$ cat config.mk
export PLATFORM = ihp-sg13g2
export DESIGN_NAME = pixel_readout_scanner_flat
export DESIGN_NICKNAME = d
export VERILOG_FILES = /design/src/rtl/readout_pkg.sv /design/src/rtl/pixel_readout_scanner_if.sv /design/src/rtl/pixel_readout_scanner.sv /design/src/flat_wrapper.sv
export SDC_FILE = /design/constraint.sdc
export NUM_CORES = 1
export LEC_CHECK = 0
export BUFFER_PORTS_ARGS = -buffer_cell sg13g2_buf_2
export CAP_MARGIN = 25
export CELL_PAD_IN_SITES_DETAIL_PLACEMENT = 1
export CELL_PAD_IN_SITES_GLOBAL_PLACEMENT = 2
export CORE_MARGIN = 25
export CORE_UTILIZATION = 35
export DETAILED_ROUTE_END_ITERATION = 8
export PLACE_DENSITY = 0.78
export SYNTH_ARGS = -nofsm -noshare
export SYNTH_HDL_FRONTEND = slang
export SYNTH_SLANG_ARGS = --single-unit
$ cat constraint.sdc
create_clock -name clk -period 1.1 [get_ports clk]
set_input_delay 0.22 -clock clk [delete_from_list [all_inputs] [get_ports clk]]
set_output_delay 0.22 -clock clk [all_outputs]
set_load 0.02 [all_outputs]
$ cat src/rtl/readout_pkg.sv
// Shared types and helpers for the pixel readout path: count width, scanner
// states and the Gray-to-binary conversion used by the ramp-counter variant.
package readout_pkg;

  localparam int COUNT_W = 8;

  typedef enum logic [1:0] {
    IDLE,
    SEND,
    DONE
  } state_e;

  // Each binary bit is the XOR of itself and every more-significant Gray bit.
  function automatic logic [COUNT_W-1:0] gray2bin(input logic [COUNT_W-1:0] g);
    logic [COUNT_W-1:0] b;
    b[COUNT_W-1] = g[COUNT_W-1];
    for (int i = COUNT_W - 2; i >= 0; i--) begin
      b[i] = b[i+1] ^ g[i];
    end
    return b;
  endfunction

endpackage

$ cat src/rtl/pixel_readout_scanner_if.sv
// Valid/ready beat stream carrying one pixel count plus its index and
// first/last framing from the scanner to the readout link.
interface pixel_readout_scanner_if
  import readout_pkg::*;
#(
  parameter int IDX_W = 3
) ();

  logic               out_valid;
  logic               out_ready;
  logic [COUNT_W-1:0] out_data;
  logic [IDX_W-1:0]   out_index;
  logic               out_first;
  logic               out_last;

  modport master (
    output out_valid, out_data, out_index, out_first, out_last,
    input  out_ready
  );

  modport slave (
    input  out_valid, out_data, out_index, out_first, out_last,
    output out_ready
  );

endinterface

$ cat src/rtl/pixel_readout_scanner.sv
// Snapshots the per-pixel count registers on start and streams them out one
// beat per pixel. Build with GRAY_DECODE_EN to decode Gray-coded counts.
module pixel_readout_scanner
  import readout_pkg::*;
#(
  parameter int NUM_PIXELS = 5,
  parameter int IDX_W      = (NUM_PIXELS > 1) ? $clog2(NUM_PIXELS) : 1
) (
  input  logic                                 clk,
  input  logic                                 reset,
  input  logic                                 start,
  input  logic [NUM_PIXELS-1:0][COUNT_W-1:0]   stored_values,
  output logic                                 busy,
  output logic                                 frame_done,
  output logic                                 overrun,
  pixel_readout_scanner_if.master              out
);

  localparam logic [IDX_W-1:0] LAST_IDX = IDX_W'(NUM_PIXELS - 1);

  state_e             state_q, state_d;
  logic [IDX_W-1:0]   ptr_q, ptr_d;
  logic               overrun_q, overrun_d;
  logic               load;
  logic               handshake;
  logic [COUNT_W-1:0] snap_q [NUM_PIXELS];
  logic [COUNT_W-1:0] snap_word;

  // Copying the whole array at once frees the register array for the next
  // conversion right away.
  always_ff @(posedge clk) begin
    for (int i = 0; i < NUM_PIXELS; i++) begin
      if (reset) begin
        snap_q[i] <= '0;
      end else if (load) begin
        snap_q[i] <= stored_values[i];
      end
    end
  end

  always_ff @(posedge clk) begin
    if (reset) begin
      state_q   <= IDLE;
      ptr_q     <= '0;
      overrun_q <= 1'b0;
    end else begin
      state_q   <= state_d;
      ptr_q     <= ptr_d;
      overrun_q <= overrun_d;
    end
  end

  assign handshake = out.out_valid & out.out_ready;

  always_comb begin
    state_d   = state_q;
    ptr_d     = ptr_q;
    overrun_d = overrun_q;
    load      = 1'b0;
    unique case (state_q)
      IDLE: begin
        if (start) begin
          state_d = SEND;
          ptr_d   = '0;
          load    = 1'b1;
        end
      end
      SEND: begin
        if (start) overrun_d = 1'b1;
        if (handshake) begin
          if (ptr_q == LAST_IDX) state_d = DONE;
          else                   ptr_d   = ptr_q + IDX_W'(1);
        end
      end
      DONE: begin
        if (start) overrun_d = 1'b1;
        state_d = IDLE;
      end
      default: state_d = IDLE;
    endcase
  end

  assign snap_word = snap_q[ptr_q];

`ifdef GRAY_DECODE_EN
  assign out.out_data = gray2bin(snap_word);
`else
  assign out.out_data = snap_word;
`endif

  assign out.out_valid = (state_q == SEND);
  assign out.out_index = ptr_q;
  // Framing is qualified by valid so both flags read 0 outside a frame.
  assign out.out_first = (state_q == SEND) && (ptr_q == '0);
  assign out.out_last  = (state_q == SEND) && (ptr_q == LAST_IDX);

  assign busy       = (state_q != IDLE);
  assign frame_done = (state_q == DONE);
  assign overrun    = overrun_q;

endmodule

$ cat src/flat_wrapper.sv
// flat-port wrapper written by rule: the top's interface ports become plain ports
module pixel_readout_scanner_flat import readout_pkg::*;
#(
  parameter int NUM_PIXELS = 5,
  parameter int IDX_W      = (NUM_PIXELS > 1) ? $clog2(NUM_PIXELS) : 1
)
  (clk, reset, start, stored_values, busy, frame_done, overrun, out_out_valid, out_out_data, out_out_index, out_out_first, out_out_last, out_out_ready);
  pixel_readout_scanner_if #(.IDX_W(IDX_W)) out_i ();
  input  logic clk;
  input  logic reset;
  input  logic start;
  input  logic [NUM_PIXELS-1:0][COUNT_W-1:0] stored_values;
  output logic busy;
  output logic frame_done;
  output logic overrun;
  output wire logic [$bits(out_i.out_valid)-1:0] out_out_valid;
  output wire logic [$bits(out_i.out_data)-1:0] out_out_data;
  output wire logic [$bits(out_i.out_index)-1:0] out_out_index;
  output wire logic [$bits(out_i.out_first)-1:0] out_out_first;
  output wire logic [$bits(out_i.out_last)-1:0] out_out_last;
  input wire logic [$bits(out_i.out_ready)-1:0] out_out_ready;
  assign out_out_valid = out_i.out_valid;
  assign out_out_data = out_i.out_data;
  assign out_out_index = out_i.out_index;
  assign out_out_first = out_i.out_first;
  assign out_out_last = out_i.out_last;
  assign out_i.out_ready = out_out_ready;
  pixel_readout_scanner #(.NUM_PIXELS(NUM_PIXELS), .IDX_W(IDX_W)) u_core (.clk(clk), .reset(reset), .start(start), .stored_values(stored_values), .busy(busy), .frame_done(frame_done), .overrun(overrun), .out(out_i));
endmodule
## Yosys cells after proc, flatten, opt, wreduce, memory -nomap -nowiden

Memories as Yosys holds them, arrays and structs flattened. A register that Yosys moved wholly into a read port is not among the register bits.
Index checks and enable logic that the tools add are counted.

| word-level totals | value |
|---|---|
| memories kept | 1 |
| bits in registers | 6 |
| logic and storage cells | 50 |
| input bits | 44 |
| RAM bits | 40 |
| output and inout bits | 17 |

Memories:

| memory | words | bits a word | rd ports | clocked after memory_dff | wr ports | RTL line | source |
|---|---|---|---|---|---|---|---|
| u_core.snap_q | 5 | 8 | 1 | 1 | 5 | pixel_readout_scanner.sv:26 | `logic [COUNT_W-1:0] snap_q [NUM_PIXELS];` |

| operators by class | value |
|---|---|
| reductions and logical operators | 10 |
| multiplexer cells | 22 |
| equal/unequal tests | 7 |
| $add $sub $neg | 1 |
| bitwise logic cells | 6 |

Operators by type and width:

| cell | number |
|---|---|
| 2-to-1 mux 8 bit | 5 |
| 2-to-1 mux 3 bit | 5 |
| != test 2 bit, second input constant | 4 |
| 2-to-1 mux 1 bit | 7 |
| 2-to-1 mux 2 bit | 3 |
| one-hot mux 3 bit (2 select lines) | 1 |
| bitwise OR 1 bit | 5 |
| one-hot mux 2 bit (2 select lines) | 1 |
| AND reduction 4 bit | 1 |
| nonzero test 2 bit | 2 |
| adder 3 x 1 -> 3 bit, second input constant | 1 |
| equality test 3 bit, second input constant | 1 |
| zero test 3 bit | 1 |
| AND reduction 3 bit | 1 |
| equality test 2 x 1 -> 1 bit, second input constant | 1 |
| equality test 2 bit, second input constant | 1 |
| logical AND 1 bit | 2 |
| zero test 2 bit | 1 |
| AND reduction 2 bit | 1 |
| OR reduction 2 bit | 1 |
| AND 1 bit | 1 |

## Depth between registers and ports, before layout

Gate-level depths: netlist of the first run.

| depth | value |
|---|---|
| depth after elaboration | 6 |
| depth in mapped cells | 6 |
| depth with buffers taken out | 6 |

## Worst setup path before layout of the first run

Ideal clock, no wire load.

| path | value |
|---|---|
| path type | register to output |
| start point | register with a tool-made name |
| end point | output out_out_data[5] |
| path buffers | 1 |
| required time | 880 ps |
| cell stages (with the launch flop) | 6 |
| arrival | 668 ps |
| slack | 212 ps |
| cells stage by stage | dfrbpq_1 -> buf_8 -> nor2b_2 -> a21oi_1 -> o21ai_1 -> and2_1 |

RTL lines:

| item | RTL line | source |
|---|---|---|
| to (decl) | flat_wrapper.sv:17 | `output wire logic [$bits(out_i.out_data)-1:0] out_out_data;` |

==> reports/results.ini, run 1 <==
[sta]
max_slew.worst_pin.slew_ns = 0.1631
fin_crit_ns = 1.244
hold_slack_ns = 0.1546
hold_viol = 0
slew_headroom_pct = 93.50
worst_slack_ns = -0.1438
fmax_ghz = 0.8040
period_share_pct = 113.1
skew_ns = 0.002111
drv_fanout = 0
maxSlewViolCount = 0
grt_setup_unrepaired = true
setup_viol = 8

[setup_path]
cp.arrival_ns = 1.02
crit_chain = nor2b_2 > a21oi_1 > o21ai_1 > and2_1 > buf_2
crit_path_max_incr_delay_ns = 0.21
critPathSlowestCell = dfrbpq_2
setup.worst_path.start_class = flop
crit_buf_inv = 1
path_delay_family = simple AND/OR/NAND/NOR gates
path_max_fanout = 7
path_class = flop to primary output
critPathRequiredTime_ns = 0.88
crit_path_end_kind = primary output

[power]
powerDensity_mw_per_mm2 = 630.7
p_leak_nw = 403.2
ir_worst_vdd_mv = 5.098
p_total_mw = 3.608

[synth]
ys_warn_count = 4
syn_avg_cell_area_sq_um = 15.71
synth-seq-area-share_pct = 52.69
yosys.area.top_type_share_pct = 52.69
synth_commonest_cells = o21ai_1 (59), dfrbpq_1 (49), nand2_1 (44)
synth.distinct_cells = 27
ys_ff_latch = 49
netlist.top_cell.by_area = dfrbpq_1
synth_ff_type = dfrbpq_1
synth_area_leaders = dfrbpq_1 (53%), o21ai_1 (12%), nand2_1 (7.0%)
synthesis.area_sq_mm = 0.004556
synthCells = 290
synth.most_common_cell = o21ai_1

[min_path]
hold_path_class = primary input to flop

[detailed_routing]
first_pass_iters = 4
viasPerCell = 4.915
wl_per_cell_microns = 22.79
routed_wl_mm = 9.892
via_count = 2133
final_antenna_net_count = 0
drt_iter0_markers = 81
drcViolationCount = 0

[global_routing]
grt_max_degree = 9
grt_use_total_pct = 5.147
antenna_found_initial = 0
grt_pass1_wl_mm = 15.29
grt_pass1_vias = 2364
grt-ovfl-total = 0

[floorplan]
die-width_microns = 164.1
num_io_pins = 61
initial_core_util_pct = 36.69
die_h_microns = 164.1
std_cell_rows = 29
taps = 0
die-area_sq_mm = 0.02693
coreArea_sq_mm = 0.01242

[placement]
post_dp_cell_area_sq_mm = 0.005371
gp_congestion = 0.5077
hpwlAfterDp_mm = 8.134
port-buffer-count = 60
place_ws_ns = 0.02194

[outcome]
status = finished with violations
violations = setup timing

[clocking]
h-tree-depth = 3
path_clk_slew_ns = 0.05
cts_buffers = 9
cts_sinks = 49
insertion_delay_ns = 0.23
cts_root_buf = buf_4
cts_tree = built
cts_max_path_buffers = 2

[layout]
drive_gt1_share_pct = 23.96
antennaDiodeCount = 0
area_growth_pct = 25.57
finalInstanceArea_sq_mm = 0.005721
fin_nets = 473
n_fill_cell = 914

[job]
maxCapViolCount = 0

==> routing by layer <==
layer | global-route usage, % | wire length, microns | up-vias | share of wire (%)
Metal4 | 0 | 43 | 0 | 0.43
Metal2 | 12.64 | 5339 | 916 | 54
Metal1 | - | - | 1204 | -
Metal5 | 0 | 0 | - | 0
Metal3 | 8.406 | 4509 | 13 | 46
==> worst register-to-register path: stages, from the launching register on <==
cell      delay (ns)
dfrbpq_2        0.22
nor2_2          0.09
nand3b_1        0.13
buf_4           0.13
buf_1           0.14
o21ai_1         0.12
==> kinds of logic after synthesis <==
family,after synthesis,share of synthesized area (%)
and+or+nand+nor,89,16.33
other,1,0.1593
muxes,1,0.3983
DFF,49,52.69
AOI/OAI and AO/OA,89,17.88
buffers and inverters,61,12.54
==> placed cells by master, fill, tap and decap left out, types with 2 or more instances in the layout <==
cell type,netlist,final
nand4_1,2,2
buf_4,3,12
nand2_2,1,2
inv_1,43,50
buf_8,11,5
dfrbpq_2,0,6
buf_1,1,21
buf_2,1,67
nor2_1,6,5
nor2b_1,17,16
nand3b_1,2,2
nand2_1,44,43
a21oi_2,1,3
a21oi_1,28,26
dfrbpq_1,49,43
o21ai_1,59,59
tiehi,1,49
nor2_2,1,2
nand2b_1,2,2
nor3_1,2,2
nor2b_2,1,2
and2_1,9,8
==> metrics by stage <==
step / utilization (%) / instances / TNS [ns]
final: 46.07 / 434 / -1.014
after global routing: 46.07 / 434 / -1.772
after CTS: 45.09 / 425 / -1.119
after detailed placement: 43.25 / 407 / 0
after global placement: 43.25 / 407 / 0
after floorplan: - / 338 / 0
==> worst paths after layout <==
kind                            slack (ns)  cells after the start                           endpoint                              start
worst max-delay path                 -0.14                      5                    out_out_data[2]                               flop
worst min-delay path                  0.15                      3  u_core.snap_q[2][5]$_SDFFCE_PN0P_                  stored_values[21]
worst max register to register        0.14                      5  u_core.snap_q[3][2]$_SDFFCE_PN0P_     u_core.state_q[0]$_SDFFE_PP0P_
worst min register to register        0.29                      2  u_core.snap_q[0][4]$_SDFFCE_PN0P_  u_core.snap_q[0][4]$_SDFFCE_PN0P_
==> area by class of cell <==
type	instances	area (sq um)	share of cell area [%]
clock inverters	7	38.10	0.6660
tie cells	49	355.6	6.216
flip-flops and latches	49	2411	42.15
repair buffers	96	921.7	16.11
clock buffers	9	130.6	2.284
multi-input cells	179	1611	28.16
inverters	45	252.2	4.409
==> report_power, final <==
group	internal, mW	switching, mW
Sequential	2.52	0.0373
Combinational	0.152	0.175
Clock	0.321	0.408
==> sequential cells by signal, indices dropped and copies added (netlist names), named ones only <==
signal	count
u_core.out.out_index	3
u_core.overrun	1
u_core.snap_q	40
u_core.state_q	2
==> repair_timing <==
item | CTS | global route
setup buffers | 2 | 9
pin swaps | 4 | 4
hold buffers | 0 | 0
gates resized for setup | 12 | 8
endpoints found under the setup margin | 10 | 17
Note: power is estimated with default switching activity, not from simulation.
==> inputs of run 2 (changes only) <==
--- a/config.mk
+++ b/config.mk
@@ -9,7 +9,7 @@
 export CAP_MARGIN = 25
 export CELL_PAD_IN_SITES_DETAIL_PLACEMENT = 1
 export CELL_PAD_IN_SITES_GLOBAL_PLACEMENT = 2
-export CORE_MARGIN = 25
+export CORE_MARGIN = 20
 export CORE_UTILIZATION = 35
 export DETAILED_ROUTE_END_ITERATION = 8
 export PLACE_DENSITY = 0.78
==> run 2 against run 1 <==
The flow still finishes with violations (setup timing). Non-clock buffer count fell by 3. Critical path depth grew 1. Via count shrank 0.14%. Worst hold slack about the same. Count of clock-buffer cells in the layout did not move. Design area rose by 1.7%. Critical path type unchanged.
==> reports/results.ini, run 2 (synthesis gave the netlist of run 1 again) <==
[outcome]
status = finished with violations
violations = setup timing

[layout]
final_cell_mix = buf_2 (61), o21ai_1 (59), inv_1 (50), tiehi (49)
finalInstanceArea_sq_mm = 0.005819  ; +1.7%
layout_commonest_cell = buf_2
drive_gt1_share_pct = 25.75  ; +1.8 points
largest_reg_flops = 40  ; unchanged
fin_nets = 470  ; -0.63%
largest_register = u_core.snap_q
area_growth_pct = 27.72
instances_no_fill = 431  ; -0.69%
antennaDiodeCount = 0  ; unchanged

[sta]
hold_slack_ns = 0.1544  ; -0.0001540 ns
slew_headroom_pct = 93.39  ; -0.10 points
setup_viol = 8  ; unchanged
hold_viol = 0  ; unchanged
grt_setup_unrepaired = true
period_share_pct = 112.7  ; -0.33 points
skew_ns = 0.004776  ; +0.002665 ns
maxSlewViolCount = 0  ; unchanged
setup_tns_ns = -0.8657  ; +0.1479 ns
max_slew.worst_pin.slew_ns = 0.1656  ; +0.002532 ns
fmax_ghz = 0.8064  ; +0.30%
worst_slack_ns = -0.1401  ; +0.003664 ns
drv_fanout = 0  ; unchanged
fin_crit_ns = 1.240  ; -0.003664 ns

[power]
ir_worst_vdd_mv = 8.905  ; +75%
powerDensity_mw_per_mm2 = 626.9  ; -0.61%
power_frac_seq_pct = 70.0  ; -0.7 points
internal-power_mw = 3.007  ; +0.64%
combPwrFrac_pct = 9.6  ; +0.5 points
pwr-share-clk_pct = 20.4  ; +0.2 points
swShare_pct = 17.56  ; +0.37 points
p_leak_nw = 405.0  ; +0.44%
p_switching_mw = 0.6405  ; +3.3%

[global_routing]
grt_pass1_vias = 2401  ; +1.6%
grt-ovfl-total = 0  ; unchanged
grt_max_degree = 9  ; unchanged
antenna_found_initial = 0  ; unchanged
grt_pass1_wl_mm = 15.08  ; -1.4%
grt_use_total_pct = 5.660  ; +0.51 points

[clocking]
cts_max_path_buffers = 2  ; unchanged
cts_sinks = 49  ; unchanged
cts_root_buf = buf_4
h-tree-depth = 3  ; unchanged
ctsHoldBuffers = 0  ; unchanged
cts_tree = built
cts_buffers = 9  ; unchanged
path_clk_slew_ns = 0.05  ; about the same
insertion_delay_ns = 0.23  ; about the same

[setup_path]
ff2ff_path_depth = 5  ; unchanged
crit-reg2reg-capture = u_core.snap_q[1][0]$_SDFFCE_PN0P_
critPathRequiredTime_ns = 0.88  ; about the same
crit_path_end_kind = primary output
setup.worst_path.start_class = flop
critPathSlowestCell = dfrbpq_2
crit_end = out_out_data[7]
crit_path_max_incr_delay_ns = 0.22  ; about the same
rrSetupSlack_ns = 0.17  ; +0.03 ns
path_class = flop to primary output
cp.arrival_ns = 1.02  ; about the same
path_max_fanout = 8  ; +1
rr_startpoint = u_core.state_q[0]$_SDFFE_PP0P_
crit_chain = buf_4 > buf_1 > a21oi_1 > o21ai_1 > and2_1 > buf_8

[floorplan]
die-area_sq_mm = 0.02374  ; -12%
die-width_microns = 154.1  ; -6.1%
initial_core_util_pct = 36.53  ; -0.15 points
taps = 0  ; unchanged
num_io_pins = 61  ; unchanged
coreArea_sq_mm = 0.01247  ; +0.42%
die_h_microns = 154.1  ; -6.1%
std_cell_rows = 29  ; unchanged

[detailed_routing]
drt_iter0_markers = 46  ; -43%
metal2_length_mm = 4.995  ; -6.4%
first_pass_iters = 6  ; +2
viasPerCell = 4.942  ; +0.55%
routed_wl_mm = 9.637  ; -2.6%
via_count = 2130  ; -0.14%
final_antenna_net_count = 0  ; unchanged
drcViolationCount = 0  ; unchanged
wl_metal4_microns = 109  ; +150%
wl_per_cell_microns = 22.36  ; -1.9%
wl_metal3_mm = 4.532  ; +0.51%

[placement]
place_ws_ns = 0.03612  ; +0.01418 ns
gp_congestion = 0.5187  ; +2.2%
port-buffer-count = 60  ; unchanged
hpwlAfterDp_mm = 7.844  ; -3.6%
post_dp_cell_area_sq_mm = 0.005380  ; +0.17%
dp.cells = 408  ; +0.25%

[job]
maxCapViolCount = 0  ; unchanged

[min_path]
hold_path_class = primary input to flop
hold_start = stored_values[15]

-- run 2: changes by cell type in the layout (fill, tap and decap cells not counted) --
cell     before  now
and2_1        8    6
buf_8         5   11
a21oi_2       3    7
buf_2        67   61
a21oi_1      26   22
and2_2        1    3
buf_4        12   13
buf_1        21   17
-- run 2: per-stage QoR --
step / utilization (%) / total power, mW
6_report: 46.66 / 3.648
3_5_place_dp: 43.14 / 2.898
5_1_grt: 46.66 / 3.793
4_1_cts: 46.15 / 3.681
3_3_place_gp: 43.14 / 2.892
2_1_floorplan: - / 2.777
-- run 2: per-layer routing --
metal,global-route usage [%],share of wire (%)
Metal3,9.499,47
Metal2,13.61,52
Metal4,0,1.1
Metal5,0,0
-- run 2: how the worst min path moves through the flow --
stage | to | slack, ns | depth (start not counted)
final | u_core.snap_q[1][7]$_SDFFCE_PN0P_ | 0.15 | 3
after global routing | u_core.snap_q[2][6]$_SDFFCE_PN0P_ | 0.13 | 3
after CTS | u_core.snap_q[1][7]$_SDFFCE_PN0P_ | 0.14 | 3
after detailed placement | u_core.snap_q[0][1]$_SDFFCE_PN0P_ | 0.27 | 2
after global placement | u_core.snap_q[0][1]$_SDFFCE_PN0P_ | 0.27 | 2
after floorplan | u_core.snap_q[0][0]$_SDFFCE_PN0P_ | 0.26 | 2
-- run 2: critical path, delay by kind of cell (launching register included) --
family	cells	cell delay, ns
buffers and inverters	3	0.28
flip-flops	1	0.22
AND/OR/NAND/NOR	1	0.13
AO/OA/AOI/OAI	2	0.17
-- run 2: repair_timing --
| item | CTS | global route |
|---|---|---|
| gates resized for setup | 23 | 11 |
| setup buffers | 5 | 2 |
| setup endpoints to repair | 9 | 11 |
| pin swaps | 14 | 1 |
-- run 2: final cells by class --
cell class,count,area [sq um]
flip-flops and latches,49,2411
multi-input cells,179,1637
tie cells,49,355.6
clock inverters,7,38.10
repair buffers,93,994.3
fillers,902,6652
inverters,45,252.2
clock buffers,9,130.6
-- run 2: power by group through the flow --
stage | Combinational [mW] | Sequential, mW | Clock, mW
floorplan | 0.206 | 2.57 | 0
global placement | 0.307 | 2.59 | 0
detailed placement | 0.310 | 2.59 | 0
CTS | 0.346 | 2.55 | 0.781
global route | 0.394 | 2.56 | 0.842
finish | 0.351 | 2.55 | 0.743
==> inputs of run 3 (changes only) <==
--- a/config.mk
+++ b/config.mk
@@ -12,7 +12,7 @@
 export CORE_MARGIN = 20
 export CORE_UTILIZATION = 35
 export DETAILED_ROUTE_END_ITERATION = 8
-export PLACE_DENSITY = 0.78
+export PLACE_DENSITY_LB_ADDON = 0.1
 export SYNTH_ARGS = -nofsm -noshare
 export SYNTH_HDL_FRONTEND = slang
 export SYNTH_SLANG_ARGS = --single-unit
==> run 3 against run 2 <==
The flow still finishes with violations (setup timing). First-iteration DRC count is 93% higher. Combinational power grew 1%. Critical path type unchanged. Global-route usage grew 0.35 points. Routed wire length up 5.5%. Highest routed layer unchanged. Count of clock-buffer cells in the layout unchanged. Non-clock buffer count rose by 2. Flip-flop and latch count unchanged. Core utilization about the same. Die area did not move.
==> reports/results.ini, run 3 (synthesis gave the netlist of run 1 again) <==
[clocking]
h-tree-depth = 3  ; unchanged
cts_max_path_buffers = 2  ; unchanged
path_clk_slew_ns = 0.05  ; about the same
insertion_delay_ns = 0.23  ; about the same
cts_buffers = 9  ; unchanged
cts_sinks = 49  ; unchanged
cts_root_buf = buf_4
cts_tree = built

[detailed_routing]
routed_wl_mm = 10.17  ; +5.5%
via_count = 2147  ; +0.80%
first_pass_iters = 4  ; -2
final_antenna_net_count = 0  ; unchanged
drt_iter0_markers = 89  ; +93%
wl_metal4_microns = 125  ; +15%
wl_per_cell_microns = 23.48  ; +5.0%
drcViolationCount = 0  ; unchanged
highest_layer = Metal4
wl_metal3_mm = 4.621  ; +2.0%
metal2_length_mm = 5.422  ; +8.5%
viasPerCell = 4.958  ; +0.33%

[min_path]
min_to = u_core.snap_q[4][1]$_SDFFCE_PN0P_
holdPathStages = 3  ; unchanged
hold_path_class = primary input to flop
hold_start = stored_values[33]

[sta]
hold_viol = 0  ; unchanged
period_share_pct = 113.2  ; +0.45 points
max_slew.worst_pin.slew_ns = 0.1730  ; +0.007411 ns
maxSlewViolCount = 0  ; unchanged
worst_slack_ns = -0.1450  ; -0.004908 ns
setup_viol = 8  ; unchanged
fin_crit_ns = 1.245  ; +0.004908 ns
grt_setup_unrepaired = true
setup_tns_ns = -0.8924  ; -0.02678 ns
skew_ns = 0.004243  ; -0.0005328 ns
drv_fanout = 0  ; unchanged
fmax_ghz = 0.8032  ; -0.39%
slew_headroom_pct = 93.10  ; -0.30 points
hold_slack_ns = 0.1546  ; +0.0001940 ns

[layout]
fin_nets = 472  ; +0.43%
finalInstanceArea_sq_mm = 0.005821  ; about the same
area_growth_pct = 27.76  ; about the same
drive_gt1_share_pct = 25.40  ; -0.35 points
n_fill_cell = 919  ; +1.9%
largest_register = u_core.snap_q
final_cell_mix = buf_2 (63), o21ai_1 (59), inv_1 (50), tiehi (49), dfrbpq_1 (44)
largest_reg_flops = 40  ; unchanged
antennaDiodeCount = 0  ; unchanged
layout_commonest_cell = buf_2

[outcome]
status = finished with violations
violations = setup timing

[power]
power_frac_seq_pct = 69.9  ; about the same
internal-power_mw = 3.007  ; about the same
combPwrFrac_pct = 9.7  ; about the same
p_leak_nw = 402.1  ; -0.71%
p_switching_mw = 0.6492  ; +1.4%
ir_worst_vdd_mv = 7.761  ; -13%
powerDensity_mw_per_mm2 = 628.3  ; +0.22%
p_total_mw = 3.657  ; +0.25%
swShare_pct = 17.75  ; +0.20 points
pwr-share-clk_pct = 20.4  ; about the same

[placement]
hpwlAfterDp_mm = 8.139  ; +3.8%
gp_congestion = 0.5195  ; +0.15%
place_ws_ns = 0.04626  ; +0.01014 ns
post_dp_cell_area_sq_mm = 0.005380  ; unchanged
port-buffer-count = 60  ; unchanged

[setup_path]
crit_path_end_kind = primary output
path_class = flop to primary output
critPathSlowestCell = dfrbpq_2
path_max_fanout = 7  ; -1
rr_startpoint = u_core.state_q[1]$_SDFFE_PP0P_
ff2ff_path_depth = 5  ; unchanged
crit_buf_inv = 2  ; -1
crit_chain = buf_8 > nor2b_1 > a21oi_1 > o21ai_1 > and2_2 > buf_8
rrSetupSlack_ns = 0.10  ; -0.07 ns
path_common_cell = buf_8
cp.arrival_ns = 1.03  ; about the same
critPathRequiredTime_ns = 0.88  ; about the same
crit_path_max_incr_delay_ns = 0.23  ; about the same
setup.worst_path.start_class = flop
path_delay_family = flip-flops
crit-reg2reg-capture = u_core.snap_q[3][3]$_SDFFCE_PN0P_

[global_routing]
grt_use_total_pct = 6.012  ; +0.35 points
grt-ovfl-total = 0  ; unchanged
grt_pass1_wl_mm = 15.78  ; +4.6%
grt_max_degree = 9  ; unchanged
antenna_found_initial = 0  ; unchanged
grt_pass1_vias = 2420  ; +0.79%

[floorplan]
num_io_pins = 61  ; unchanged
coreArea_sq_mm = 0.01247  ; unchanged
std_cell_rows = 29  ; unchanged
initial_core_util_pct = 36.53  ; unchanged
taps = 0  ; unchanged
die-width_microns = 154.1  ; unchanged
die-area_sq_mm = 0.02374  ; unchanged
die_h_microns = 154.1  ; unchanged

[job]
maxCapViolCount = 0  ; unchanged

==> run 3: cell count changes in the layout (fill, tap and decap cells not counted) <==
cell | previous run | this run
a21oi_1 | 22 | 21
a21oi_2 | 7 | 8
and2_1 | 6 | 7
and2_2 | 3 | 2
buf_1 | 17 | 18
buf_2 | 61 | 63
buf_4 | 13 | 12
dfrbpq_1 | 43 | 44
dfrbpq_2 | 6 | 5
nor4_1 | 0 | 1
nor4_2 | 1 | 0
==> run 3: worst max-delay path by stage <==
| stage | end | cells after the start | slack, ns | startpoint |
|---|---|---|---|---|
| detailed placement | out_out_data[6] | 6 | 0.05 | flop |
| global placement | out_out_data[6] | 5 | 0.03 | flop |
| floorplan | out_out_data[5] | 5 | 0.21 | flop |
| finish | out_out_data[7] | 6 | -0.15 | flop |
| CTS | out_out_data[3] | 6 | -0.14 | flop |
| global route | out_out_data[2] | 6 | -0.22 | flop |
==> run 3: power by group through the flow <==
stage / combinational [mW] / clock (mW) / sequential [mW]
finish: 0.356 / 0.745 / 2.56
global route: 0.396 / 0.833 / 2.56
CTS: 0.346 / 0.770 / 2.56
detailed placement: 0.314 / 0 / 2.59
global placement: 0.310 / 0 / 2.59
floorplan: 0.206 / 0 / 2.57
==> run 3: stage by stage <==
step | instances | utilization [%]
6_report | 433 | 46.68
5_1_grt | 433 | 46.68
4_1_cts | 427 | 45.90
3_5_place_dp | 409 | 43.14
3_3_place_gp | 409 | 43.14
2_1_floorplan | 338 | -
==> run 3: layer usage <==
metal	vias up	track usage, %
Metal3	19	9.809
Metal5	-	0
Metal1	1203	-
Metal4	0	0
Metal2	925	14.83
==> run 3: cell type report <==
class                           count  area (sq um)  area share [%]
Timing Repair Buffer               95          1005           17.27
Clock inverter                      7         38.10          0.6546
Inverter                           45         252.2           4.333
Multi-Input combinational cell    179          1629           27.99
Clock buffer                        9         130.6           2.244
Tie cell                           49         355.6           6.110
Sequential cell                    49          2410           41.40
==> run 3: tightest hold or removal path, stage by stage <==
cell and delay, ns:
buf_2 0.06, inv_1 0.03, o21ai_1 0.05
==> run 3: what timing repair did <==
item	4_1_cts	5_1_grt
pin swaps	11	2
setup endpoints to repair	9	10
resized for setup	23	10
hold buffers	0	0
setup buffers	2	6
